[config.mk]
export PLATFORM = ihp-sg13g2
export DESIGN_NAME = bmp_extent_scan
export DESIGN_NICKNAME = d
export VERILOG_FILES = /design/src/rtl/bmp_extent_scan_pkg.sv /design/src/rtl/bmp_extent_scan_popcount64.sv /design/src/rtl/bmp_extent_scan.sv
export SDC_FILE = /design/constraint.sdc
export NUM_CORES = 1
export LEC_CHECK = 0
export BUFFER_PORTS_ARGS = -buffer_cell sg13g2_buf_2
export CAP_MARGIN = 20
export CORE_ASPECT_RATIO = 1.75
export CORE_MARGIN = 25
export CORE_UTILIZATION = 34
export CTS_CLUSTER_DIAMETER = 120
export DETAILED_ROUTE_END_ITERATION = 10
export PLACE_DENSITY = 0.59
export REMOVE_ABC_BUFFERS = 1
export SYNTH_ARGS = -nofsm -noshare
export SYNTH_HDL_FRONTEND = slang
export SYNTH_SLANG_ARGS = --single-unit
[constraint.sdc]
create_clock -name clk -period 3.3 [get_ports clk]
set_input_delay 0.66 -clock clk [delete_from_list [all_inputs] [get_ports clk]]
set_output_delay 0.66 -clock clk [all_outputs]
set_load 0.01 [all_outputs]
[src/rtl/bmp_extent_scan_pkg.sv]
// Shared types and constants for the bitmap extent scanner.
package bmp_extent_scan_pkg;
  localparam int ROWS_DEF  = 64;
  localparam int COLS_DEF  = 24;
  localparam int ROW_IDX_W = 6;
  localparam int COL_IDX_W = 5;
  localparam int PIX_W     = 11;
  localparam logic [PIX_W-1:0] PIX_SAT = 11'd1536;

  typedef enum logic [2:0] {
    ST_IDLE,
    ST_TOP,
    ST_BOT,
    ST_COL,
    ST_DONE
  } state_t;
endpackage

[src/rtl/bmp_extent_scan_popcount64.sv]
// Combinational population count of a 64-bit column slice.
module bmp_popcount64 (
  input  logic [63:0] din,
  output logic [6:0]  cnt
);
  always_comb begin
    cnt = '0;
    for (int i = 0; i < 64; i++) begin
      cnt = cnt + {6'd0, din[i]};
    end
  end
endmodule

[src/rtl/bmp_extent_scan.sv]
// Scans an upstream bitmap slice by slice for its row/column extents and pixel count.
// Pixel counting is built only when BMP_SCAN_PIXCOUNT_EN is defined; otherwise pixcount reads 0.
module bmp_extent_scan
  import bmp_extent_scan_pkg::*;
#(
  parameter int ROWS = ROWS_DEF,
  parameter int COLS = COLS_DEF
) (
  input  logic                 clk,
  input  logic                 rst,
  input  logic                 alustart,
  input  logic [COLS-1:0]      toprowin,
  input  logic [COLS-1:0]      botrowin,
  input  logic [ROWS-1:0]      columnin,
  input  logic                 rowtopready,
  input  logic                 rowbotready,
  input  logic                 colready,
  output logic                 nextrowtop,
  output logic                 nextrowbot,
  output logic                 nextcol,
  output logic [ROW_IDX_W-1:0] top_idx,
  output logic [ROW_IDX_W-1:0] bot_idx,
  output logic [COL_IDX_W-1:0] col_hi,
  output logic [COL_IDX_W-1:0] col_lo,
  output logic [PIX_W-1:0]     pixcount,
  output logic                 done,
  output logic                 empty
);
  localparam logic [ROW_IDX_W-1:0] ROW_LAST = ROW_IDX_W'(ROWS - 1);
  localparam logic [COL_IDX_W-1:0] COL_LAST = COL_IDX_W'(COLS - 1);

  state_t               state, state_nx;
  logic [ROW_IDX_W-1:0] row_cnt;
  logic [COL_IDX_W-1:0] col_cnt;
  logic                 issue, pend, found;
  logic                 rdy_sel, hit;
  logic                 top_nz, bot_nz, col_nz;

  assign top_nz = |toprowin;
  assign bot_nz = |botrowin;
  assign col_nz = |columnin;

  always_comb begin
    rdy_sel = 1'b0;
    case (state)
      ST_TOP:  rdy_sel = rowtopready;
      ST_BOT:  rdy_sel = rowbotready;
      ST_COL:  rdy_sel = colready;
      default: rdy_sel = 1'b0;
    endcase
  end

  // Only a ready answering an already-issued request counts; alustart beats it.
  assign hit = pend & rdy_sel & ~alustart;

  always_ff @(posedge clk) begin
    if (rst) state <= ST_IDLE;
    else     state <= state_nx;
  end

  always_comb begin
    state_nx = state;
    if (alustart) begin
      state_nx = ST_TOP;
    end else if (hit) begin
      case (state)
        ST_TOP: begin
          if (top_nz)              state_nx = ST_BOT;
          else if (row_cnt == '0)  state_nx = ST_DONE;
        end
        ST_BOT: if (bot_nz || row_cnt == ROW_LAST) state_nx = ST_COL;
        ST_COL: if (col_cnt == '0) state_nx = ST_DONE;
        default: state_nx = state;
      endcase
    end
  end

  always_comb begin
    nextrowtop = 1'b0;
    nextrowbot = 1'b0;
    nextcol    = 1'b0;
    case (state)
      ST_TOP:  nextrowtop = issue;
      ST_BOT:  nextrowbot = issue;
      ST_COL:  nextcol    = issue;
      default: ;
    endcase
  end

  always_ff @(posedge clk) begin
    if (rst) begin
      issue <= 1'b0; pend <= 1'b0; found <= 1'b0;
      done <= 1'b0; empty <= 1'b0;
      row_cnt <= '0; col_cnt <= '0;
      top_idx <= '0; bot_idx <= '0; col_hi <= '0; col_lo <= '0;
    end else if (alustart) begin
      issue <= 1'b1; pend <= 1'b0; found <= 1'b0;
      done <= 1'b0; empty <= 1'b0;
      row_cnt <= ROW_LAST; col_cnt <= COL_LAST;
      top_idx <= '0; bot_idx <= '0; col_hi <= '0; col_lo <= '0;
    end else begin
      if (issue) begin
        issue <= 1'b0;
        pend  <= 1'b1;
      end
      if (hit) begin
        pend  <= 1'b0;
        issue <= 1'b1;
        case (state)
          ST_TOP: begin
            if (top_nz) begin
              top_idx <= row_cnt;
              row_cnt <= '0;
            end else if (row_cnt == '0) begin
              issue <= 1'b0; done <= 1'b1; empty <= 1'b1;
            end else begin
              row_cnt <= row_cnt - 1'b1;
            end
          end
          ST_BOT: begin
            if (bot_nz || row_cnt == ROW_LAST) bot_idx <= row_cnt;
            else                               row_cnt <= row_cnt + 1'b1;
          end
          ST_COL: begin
            if (col_nz) begin
              if (!found) col_hi <= col_cnt;
              col_lo <= col_cnt;
              found  <= 1'b1;
            end
            if (col_cnt == '0) begin
              issue <= 1'b0; done <= 1'b1;
            end else begin
              col_cnt <= col_cnt - 1'b1;
            end
          end
          default: issue <= 1'b0;
        endcase
      end
    end
  end

`ifdef BMP_SCAN_PIXCOUNT_EN
  logic [6:0]     pop;
  logic [PIX_W:0] pix_sum;

  bmp_popcount64 u_popcount (
    .din (64'(columnin)),
    .cnt (pop)
  );

  assign pix_sum = {1'b0, pixcount} + {{(PIX_W - 6){1'b0}}, pop};

  always_ff @(posedge clk) begin
    if (rst || alustart)
      pixcount <= '0;
    else if (hit && state == ST_COL)
      pixcount <= (pix_sum > {1'b0, PIX_SAT}) ? PIX_SAT : pix_sum[PIX_W-1:0];
  end
`else
  assign pixcount = '0;
`endif
endmodule
==> reports/metrics.yaml, run 1 <==
placed_design:
  gp_congestion: 0.5758
  dp_slack_ns: 1.224
  place_area_sq_um: 6220
  port_buffers: 144
  hpwl_um: 12920
floorplanning:
  die_area_sq_um: 28390
  core-area_sq_um: 13280
  num_rows: 40
  die_h_um: 205.0
  num_io_pins: 156
  dieWidth_um: 138.5
  well_tap_count: 0
  start_util: 0.3512
worst_hold_path:
  hp-class: "reg -> reg"
  hp-start: "done"
  hold_depth: 2
setup_path:
  required_ns: 3.35
  cp_slowest_cell: "nor4_2"
  reg2reg_depth: 7
  crit_path_start_kind: "input pin"
  critPathKind: "in -> reg"
  path_cells: "buf_2 -> nor4_1 -> nand4_1 -> nor4_2 -> or2_1 -> mux2_1 -> a21oi_1"
  crit_start: "botrowin[2]"
  cp.buffers_inverters: 1
  cp.arrival_ns: 1.98
  cp_top_family: "simple AND/OR/NAND/NOR gates"
  max_stage_delay_ns: 0.34
  cp.depth: 7
  end_kind: "flop"
  crit_path_max_fanout: 6
  reg2reg_from: "state[0]"
drt:
  drt-pass1-iter-count: 4
  ant_nets: 0
  drc: 0
  wire_per_inst_um: 29.55
  first_iter_violations: 184
  via_per_inst: 5.659
  wl_metal2_um: 9502
  dr_wl_metal3_um: 4876
  num_vias: 2858
  dr_wl_metal4_um: 542
  routed_wirelength_um: 14920
power_and_ir_drop:
  switching_share: 0.1727
  seq_power_share: 0.610
  p_int_uw: 939.7
  p_switching_uw: 196.3
  leakage_uw: 0.4471
  pwr-share-clk: 0.306
  power_density_nw_per_um2: 175.6
  ir_worst_vdd_v: 0.002269
  combPwrFrac: 0.084
outcome:
  outcome: "finished, final reports clean"
logic_synthesis:
  netlist_area_sq_um: 4665
  postSynthAreaPerCell_sq_um: 15.19
  ys.flop_type: "dfrbpq_1"
  synth.distinct_cells: 33
  yosysWarnings: 1
  ys_ff_latch: 41
  synthCells: 307
  yosysSeqAreaShare: 0.4306
cts:
  holdBufCountCts: 0
  clock_latency_ns: 0.17
  h-tree-depth: 3
  cts_tree: "done"
  clk_pin_slew_worst_paths_ns: 0.03
  post_cts_resized: 0
  clkSinkCount: 41
  clock_path_buffers: 2
  postCtsSetupBuffers: 0
  cts-buffers-inserted: 9
  clockRootBuffer: "buf_8"
finish:
  nFillCells: 837
  final_area_sq_um: 6470
  drive_above_1_share: 0.3347
  area_growth_syn_to_layout_pct: 38.70
  fin_nets: 618
  utilization: 0.4872
  antenna_cells: 0
timing:
  fmaxAchievable_mhz: 518.8
  tns_ns: 0
  hold_ws_ns: 0.2924
  finalClockSkew_ns: 0.003711
  final_max_slew_viol_count: 0
  drv_fanout: 0
  period_share: 0.5841
  setup_viol: 0
  rsz0062_at_grt: "false"
  hold_violations: 0
  worst_pin_slew_ns: 0.3179
  fin_ws_ns: 1.373
  fin_crit_ns: 1.927
  slew_headroom: 0.8732
global_routing:
  grt_pass1_vias: 2867
  grt_pass1_wl_um: 21890
  grt_usage: 0.07129
  antenna_found_initial: 0
  grt_max_degree: 9
  overflow: 0
run:
  cap_violations: 0
## cell usage in the layout, fill, tap and decap left out, types with 11 or more instances in the layout
cell,Yosys,final
a21oi_1,34,34
and2_1,17,17
buf_1,19,11
buf_2,2,144
dfrbpq_1,41,41
inv_1,10,17
nand2_1,29,29
nand2b_1,14,14
nand3_1,13,13
nor2_1,18,18
nor3_1,11,11
nor4_1,27,27
tiehi,1,41
tielo,1,11
## power groups by stage
stage | sequential, uW | combinational [uW] | clock [uW]
finish | 693 | 95.7 | 347
detailed placement | 699 | 93.6 | 0
floorplan | 696 | 33.4 | 0
CTS | 693 | 93.8 | 359
global route | 694 | 107 | 379
global placement | 699 | 91.8 | 0
## worst register-to-register path: stages, from the launching register on
cell      delay, ns
dfrbpq_1       0.26
and2_1         0.14
mux2_1         0.12
nand3_1        0.28
nor3_2         0.30
buf_1          0.21
nand2_1        0.09
a21oi_1        0.08
## layout make-up
type                            instances  area, sq um  share of cell area
Multi-Input combinational cell        231         2393              0.3699
Sequential cell                        41         2009              0.3104
Timing Repair Buffer                  155         1386              0.2142
Tie cell                               52        377.4             0.05833
Clock buffer                            9        212.3             0.03281
Inverter                               10        54.43            0.008413
Clock inverter                          7        38.10            0.005889
## through the flow
step,power (uW),cells
global route,1180,505
finish,1136,505
floorplan,728.9,334
global placement,791.1,489
detailed placement,792.8,489
CTS,1146,505
## path summary, 6_finish.rpt
| path | endpoint | slack [ns] |
|---|---|---|
| hold reg to reg | done | 0.29 |
| setup / recovery | row_cnt[0] | 1.37 |
| setup reg to reg | bot_idx[0] | 1.70 |
| hold / removal | done | 0.29 |
## synthesized netlist by cell type (all sizes together) (13+ instances only)
master,n,area share
nor3,13,0.028
nand2,29,0.045
nand3,13,0.025
buf,23,0.042
nand2b,15,0.030
a21oi,35,0.069
nor2,19,0.030
dfrbpq,41,0.43
and2,17,0.033
nor4,37,0.11
## kinds of logic (layout without fill, tap and decap cells)
family / count (synthesis) / in the layout / synth area share
compound gates: 51 / 51 / 0.1062
buf+inv: 33 / 181 / 0.05329
xor+xnor: 4 / 4 / 0.01245
simple gates: 166 / 166 / 0.3555
flops: 41 / 41 / 0.4306
other cells: 2 / 52 / 0.003112
mux: 10 / 10 / 0.03890
## per-layer routing
layer / track usage / up-vias / share of wire
Metal4: 0.002565 / 0 / 0.036
Metal2: 0.2169 / 1311 / 0.64
Metal3: 0.08241 / 76 / 0.33
Metal5: 0 / - / 0
Metal1: - / 1471 / -
## sequential cells by signal, summed over array words and instances (netlist names)
signal / count
bot_idx: 6
col_cnt: 5
col_lo: 5
issue: 1
state: 3
pend: 1
top_idx: 6
empty: 1
found: 1
col_hi: 5
done: 1
row_cnt: 6
Note: power is estimated with default switching activity, not from simulation.
==> run 2, diff against run 1 <==
==> constraint.sdc (replaced) <==
create_clock -name clk -period 1.8 [get_ports clk]
set_input_delay 0.36 -clock clk [delete_from_list [all_inputs] [get_ports clk]]
set_output_delay 0.36 -clock clk [all_outputs]
set_load 0.01 [all_outputs]
==> run 2 against run 1 <==
Compared with the run above:
- sequential share of layout area decreased by 0.29 points
- clock-buffer cell count unchanged
- critical path depth unchanged
- via count decreased by 0.80%
- sequential cell count unchanged
- register-to-register slack got worse by 1.4 ns
- total power increased by 83%
- critical endpoint is now row_cnt[3]
- largest power group unchanged
==> reports/metrics.yaml, run 2 (synthesis results as in run 1) <==
outcome:
  outcome: "finished, final reports clean"
finish:
  antenna_cells: 0  # unchanged
  fin_nets: 624  # +0.97%
  seq_area_sq_um: 2009  # unchanged
  reg_top3: "bot_idx x6, row_cnt x6, top_idx x6"
  multi_input_area_sq_um: 2393  # unchanged
  drive_above_1_share: 0.3346  # about the same
  final_cell_mix: "buf_2 (145), dfrbpq_1 (41), tiehi (41)"
  layout_commonest_cell: "buf_2"
  area_growth_syn_to_layout_pct: 40.02
  nFillCells: 838  # +0.12%
  final_area_sq_um: 6532  # +0.95%
worst_hold_path:
  hp-start: "empty"
  hold_depth: 2  # unchanged
  hp-class: "reg -> reg"
  hold_end: "empty"
drt:
  wire_per_inst_um: 29.06  # -1.7%
  first_iter_violations: 214  # +16%
  drt-pass1-iter-count: 4  # unchanged
  ant_nets: 0  # unchanged
  via_per_inst: 5.548  # -2.0%
  routed_wirelength_um: 14850  # -0.49%
  num_vias: 2835  # -0.80%
  drc: 0  # unchanged
setup_path:
  reg2reg_depth: 7  # unchanged
  cp.buffers_inverters: 1  # unchanged
  required_ns: 1.85  # -1.50 ns
  cp_slowest_cell: "nand4_1"
  crit_path_start_kind: "input pin"
  reg2reg_from: "row_cnt[0]"
  crit_path_max_fanout: 5  # -1
  reg2reg_to: "bot_idx[0]"
  crit_start: "toprowin[14]"
  r2r_slack_ns: 0.35  # -1.35 ns
  cp_top_family: "simple AND/OR/NAND/NOR gates"
  end_kind: "flop"
  max_stage_delay_ns: 0.31  # -0.03 ns
  critPathKind: "in -> reg"
  critPathMostFrequentCell: "nand4_1"
  path_cells: "buf_2 -> nor4_1 -> and4_2 -> nand4_1 -> o21ai_1 -> nand4_1 -> a21oi_1"
  cp.depth: 7  # unchanged
  cp.arrival_ns: 1.62  # -0.36 ns
timing:
  worst_pin_slew_ns: 0.3221  # +0.004180 ns
  slew_headroom: 0.8715  # -0.001667
  finalClockSkew_ns: 0.004931  # +0.001220 ns
  final_max_slew_viol_count: 0  # unchanged
  rsz0062_at_grt: "false"
  drv_fanout: 0  # unchanged
  tns_ns: 0  # unchanged
  fin_ws_ns: 0.2305  # -1.142 ns
  fin_crit_ns: 1.569
  setup_viol: 0  # unchanged
  fmaxAchievable_mhz: 637.2
  hold_violations: 0  # unchanged
  period_share: 0.8719
global_routing:
  grt_usage: 0.07111  # -0.0001749
  overflow: 0  # unchanged
  grt_pass1_wl_um: 21610  # -1.3%
  grt_pass1_vias: 2882  # +0.52%
  grt_max_degree: 9  # unchanged
  antenna_found_initial: 0  # unchanged
cts:
  h-tree-depth: 3  # unchanged
  clock_latency_ns: 0.18  # about the same
  clock_path_buffers: 2  # unchanged
  cts_tree: "done"
  clk_pin_slew_worst_paths_ns: 0.03  # about the same
  holdBufCountCts: 0  # unchanged
  clockRootBuffer: "buf_8"
  post_cts_resized: 0  # unchanged
  cts-buffers-inserted: 9  # unchanged
  postCtsSetupBuffers: 0  # unchanged
  clkSinkCount: 41  # unchanged
floorplanning:
  die_h_um: 205.0  # unchanged
  core-area_sq_um: 13280  # unchanged
  well_tap_count: 0  # unchanged
  num_rows: 40  # unchanged
  num_io_pins: 156  # unchanged
  die_area_sq_um: 28390  # unchanged
  start_util: 0.3512  # unchanged
  dieWidth_um: 138.5  # unchanged
power_and_ir_drop:
  combPwrFrac: 0.084  # about the same
  power_density_nw_per_um2: 319.0  # +82%
  pwr-share-clk: 0.306  # about the same
  p_switching_uw: 359.5  # +83%
  leakage_uw: 0.4458  # -0.30%
  switching_share: 0.1726  # -0.0001858
  ir_worst_vdd_v: 0.004630  # +100%
  seq_power_share: 0.610  # about the same
  p_total_uw: 2083  # +83%
  p_int_uw: 1724  # +83%
run:
  cap_violations: 0  # unchanged
placed_design:
  dp_slack_ns: 0.1068  # -1.117 ns
  hpwl_um: 13010  # +0.70%
  port_buffers: 144  # unchanged
  gp_congestion: 0.5770  # +0.21%
  place_area_sq_um: 6281  # +0.99%
[run 2: cell type report]
| type | count | area share |
|---|---|---|
| multi-input cells | 231 | 0.3664 |
| tie cells | 52 | 0.05778 |
| clock inverters | 7 | 0.005833 |
| flip-flops and latches | 41 | 0.3075 |
| clock buffers | 9 | 0.03250 |
| inverters | 10 | 0.008333 |
| repair buffers | 161 | 0.2217 |
[run 2: stage by stage]
| step | hold WS, ns | cells | utilization |
|---|---|---|---|
| 2_1_floorplan | 0.2869 | 334 | - |
| 3_3_place_gp | 0.2761 | 495 | 0.4730 |
| 3_5_place_dp | 0.2808 | 495 | 0.4730 |
| 4_1_cts | 0.2890 | 511 | 0.4918 |
| 5_1_grt | 0.3049 | 511 | 0.4918 |
| 6_report | 0.2828 | 511 | 0.4918 |
[run 2: worst max-delay path by stage]
| stage | to |
|---|---|
| after floorplan | col_hi[0] |
| after global placement | row_cnt[3] |
| after detailed placement | row_cnt[3] |
| after CTS | row_cnt[3] |
| after global routing | nextrowbot |
| final | row_cnt[3] |
[run 2: power groups by stage]
stage	registers (uW)	clock network [uW]	logic (uW)
after floorplan	1280	0	61.1
after global placement	1280	0	168
after detailed placement	1280	0	172
after CTS	1270	656	172
after global routing	1270	690	193
final	1270	637	175
[run 2: routing by layer]
layer / vias up / GRT usage / wire, um / part of all wire
Metal3: 66 / 0.08303 / 4875 / 0.33
Metal1: 1489 / - / - / -
Metal4: 2 / 0 / 377 / 0.025
Metal2: 1278 / 0.2179 / 9589 / 0.65
Metal5: - / 0 / 5 / 0.00034
[run 2: worst min-delay path: cells and delay by family, from the launching register on]
family             cells  cell delay, ns
DFF                    1            0.18
AOI/OAI and AO/OA      1            0.04
and+or+nand+nor        1            0.03
==> run 3, diff against run 2 <==
--- a/config.mk
+++ b/config.mk
@@ -7,12 +7,14 @@
 export LEC_CHECK = 0
 export BUFFER_PORTS_ARGS = -buffer_cell sg13g2_buf_2
 export CAP_MARGIN = 20
+export CELL_PAD_IN_SITES_DETAIL_PLACEMENT = 1
+export CELL_PAD_IN_SITES_GLOBAL_PLACEMENT = 1
 export CORE_ASPECT_RATIO = 1.75
 export CORE_MARGIN = 25
 export CORE_UTILIZATION = 34
 export CTS_CLUSTER_DIAMETER = 120
 export DETAILED_ROUTE_END_ITERATION = 10
-export PLACE_DENSITY = 0.59
+export PLACE_DENSITY = 0.78
 export REMOVE_ABC_BUFFERS = 1
 export SYNTH_ARGS = -nofsm -noshare
 export SYNTH_HDL_FRONTEND = slang
==> run 3 against run 2 <==
Compared with the run above:
- sequential power about the same
- register-to-register slack worse by 0.06 ns
- setup slack better by 0.035 ns
- non-clock buffer count up 3
- clock power is 1% lower
==> reports/metrics.yaml, run 3 (synthesis results as in run 1) <==
placed_design:
  hpwl_um: 13920  # +7.0%
  gp_congestion: 0.5733  # -0.64%
  port_buffers: 144  # unchanged
cts:
  clk_pin_slew_worst_paths_ns: 0.03  # about the same
  post_cts_resized: 0  # unchanged
  clock_path_buffers: 2  # unchanged
  cts_tree: "done"
  cts-buffers-inserted: 9  # unchanged
  clock_latency_ns: 0.17  # about the same
  clkSinkCount: 41  # unchanged
  clockRootBuffer: "buf_8"
  postCtsSetupBuffers: 0  # unchanged
  holdBufCountCts: 0  # unchanged
  h-tree-depth: 3  # unchanged
drt:
  drc: 0  # unchanged
  wl_metal2_um: 10390  # +8.3%
  num_vias: 2879  # +1.6%
  drt-pass1-iter-count: 4  # unchanged
  dr_wl_metal4_um: 433  # +15%
  dr_wl_metal3_um: 5061  # +3.8%
  routed_wirelength_um: 15880  # +7.0%
  ant_nets: 0  # unchanged
  first_iter_violations: 216  # +0.93%
  wire_per_inst_um: 30.90  # +6.4%
  via_per_inst: 5.601  # +0.96%
timing:
  slew_headroom: 0.8880  # +0.01648
  final_max_slew_viol_count: 0  # unchanged
  drv_fanout: 0  # unchanged
  setup_viol: 0  # unchanged
  period_share: 0.8526  # -0.01935
  fin_crit_ns: 1.535  # -0.03483 ns
  finalClockSkew_ns: 0.002376  # -0.002554 ns
  fmaxAchievable_mhz: 651.6  # +2.3%
  tns_ns: 0  # unchanged
  rsz0062_at_grt: "false"
  worst_pin_slew_ns: 0.2808  # -0.04132 ns
  hold_violations: 0  # unchanged
global_routing:
  grt_usage: 0.07643  # +0.005317
  grt_pass1_vias: 3025  # +5.0%
  overflow: 0  # unchanged
  grt_pass1_wl_um: 23460  # +8.6%
  antenna_found_initial: 0  # unchanged
  grt_max_degree: 9  # unchanged
setup_path:
  reg2reg_from: "state[1]"
  cp_top_family: "simple AND/OR/NAND/NOR gates"
  path_cells: "nor2b_1 -> nand2_1 -> buf_1 -> nor2_1 -> buf_2"
  max_stage_delay_ns: 0.26  # -0.05 ns
  cp_slowest_cell: "dfrbpq_1"
  end_kind: "output pin"
  crit_path_max_fanout: 7  # +2
  required_ns: 1.44  # -0.41 ns
  cp.arrival_ns: 1.17  # -0.45 ns
  critPathKind: "reg -> out"
  crit_path_start_kind: "flop"
  reg2reg_to: "row_cnt[5]"
  cp.buffers_inverters: 2  # +1
  reg2reg_depth: 7  # unchanged
  r2r_slack_ns: 0.29  # -0.06 ns
finish:
  final_cell_mix: "buf_2 (144), dfrbpq_1 (41), tiehi (41)"
  reg_top3: "bot_idx x6, row_cnt x6, top_idx x6"
  multi_input_area_sq_um: 2393  # unchanged
  antenna_cells: 0  # unchanged
  utilization: 0.4926  # +0.0008200
  area_growth_syn_to_layout_pct: 40.26
  seq_area_sq_um: 2009  # unchanged
  layout_commonest_cell: "buf_2"
  fin_nets: 627  # +0.48%
  nFillCells: 983  # +17%
  drive_above_1_share: 0.3307  # -0.003899
power_and_ir_drop:
  pwr-share-clk: 0.303  # -0.003
  power_density_nw_per_um2: 318.0  # -0.30%
  switching_share: 0.1714  # -0.001206
  combPwrFrac: 0.086  # +0.002
  p_switching_uw: 356.6  # -0.83%
  ir_worst_vdd_v: 0.004278  # -7.6%
  seq_power_share: 0.611  # about the same
  leakage_uw: 0.4017  # -9.9%
  p_int_uw: 1724  # about the same
outcome:
  outcome: "finished, final reports clean"
floorplanning:
  dieWidth_um: 138.5  # unchanged
  die_h_um: 205.0  # unchanged
  num_io_pins: 156  # unchanged
  core-area_sq_um: 13280  # unchanged
  start_util: 0.3512  # unchanged
  num_rows: 40  # unchanged
  die_area_sq_um: 28390  # unchanged
  well_tap_count: 0  # unchanged
worst_hold_path:
  hp-class: "reg -> reg"
  hold_depth: 2  # unchanged
  hp-start: "empty"
  hold_end: "empty"
run:
  cap_violations: 0  # unchanged
run 3: changes by cell type in the layout (fill, tap and decap cells not counted):
cell,previous run,this run
buf_1,15,19
buf_2,145,144
buf_4,0,1
buf_8,10,9
run 3: layer usage:
| metal | global-route usage | share of wire |
|---|---|---|
| Metal5 | 0 | 0 |
| Metal2 | 0.2357 | 0.65 |
| Metal3 | 0.08623 | 0.32 |
| Metal4 | 0.002405 | 0.027 |
run 3: worst max-delay path by stage:
| stage | start | to | cells after the start |
|---|---|---|---|
| floorplan | rowtopready | col_hi[0] | 6 |
| global placement | botrowin[2] | row_cnt[4] | 8 |
| finish | state[1] | nextrowbot | 5 |
| global route | row_cnt[0] | row_cnt[1] | 6 |
| CTS | state[1] | nextrowbot | 5 |
| detailed placement | botrowin[2] | row_cnt[4] | 8 |
run 3: worst reg2reg max path: cells and delay by family (launching register included):
kind / cells / stage delay (ns)
simple gates: 3 / 0.56
buf+inv: 1 / 0.18
compound gates: 3 / 0.38
flops: 1 / 0.26
run 3: power by group through the flow:
| stage | Sequential [uW] | Clock [uW] | Combinational (uW) |
|---|---|---|---|
| after detailed placement | 1280 | 0 | 175 |
| after CTS | 1270 | 652 | 175 |
| final | 1270 | 630 | 179 |
| after global routing | 1270 | 685 | 199 |
| after floorplan | 1280 | 0 | 61.1 |
| after global placement | 1280 | 0 | 169 |
run 3: layout make-up:
class / instances / share of cell area
sequential: 41 / 0.3070
multi-input combinational: 231 / 0.3658
timing repair buffer: 164 / 0.2230
inverter: 10 / 0.008319
clock buffer: 9 / 0.03245
tie: 52 / 0.05768
clock inverter: 7 / 0.005824
run 3: per-stage QoR:
stage	cell area [sq um]	setup WS, ns	total power [uW]	hold slack (ns)	std cells
after floorplan	4834	0.3363	1336	0.2869	334
after global placement	6292	0.1997	1451	0.2761	498
after detailed placement	6292	0.1826	1456	0.2810	498
after CTS	6543	0.2946	2098	0.2888	514
after global routing	6543	0.1710	2157	0.3088	514
final	6543	0.2654	2081	0.2857	514
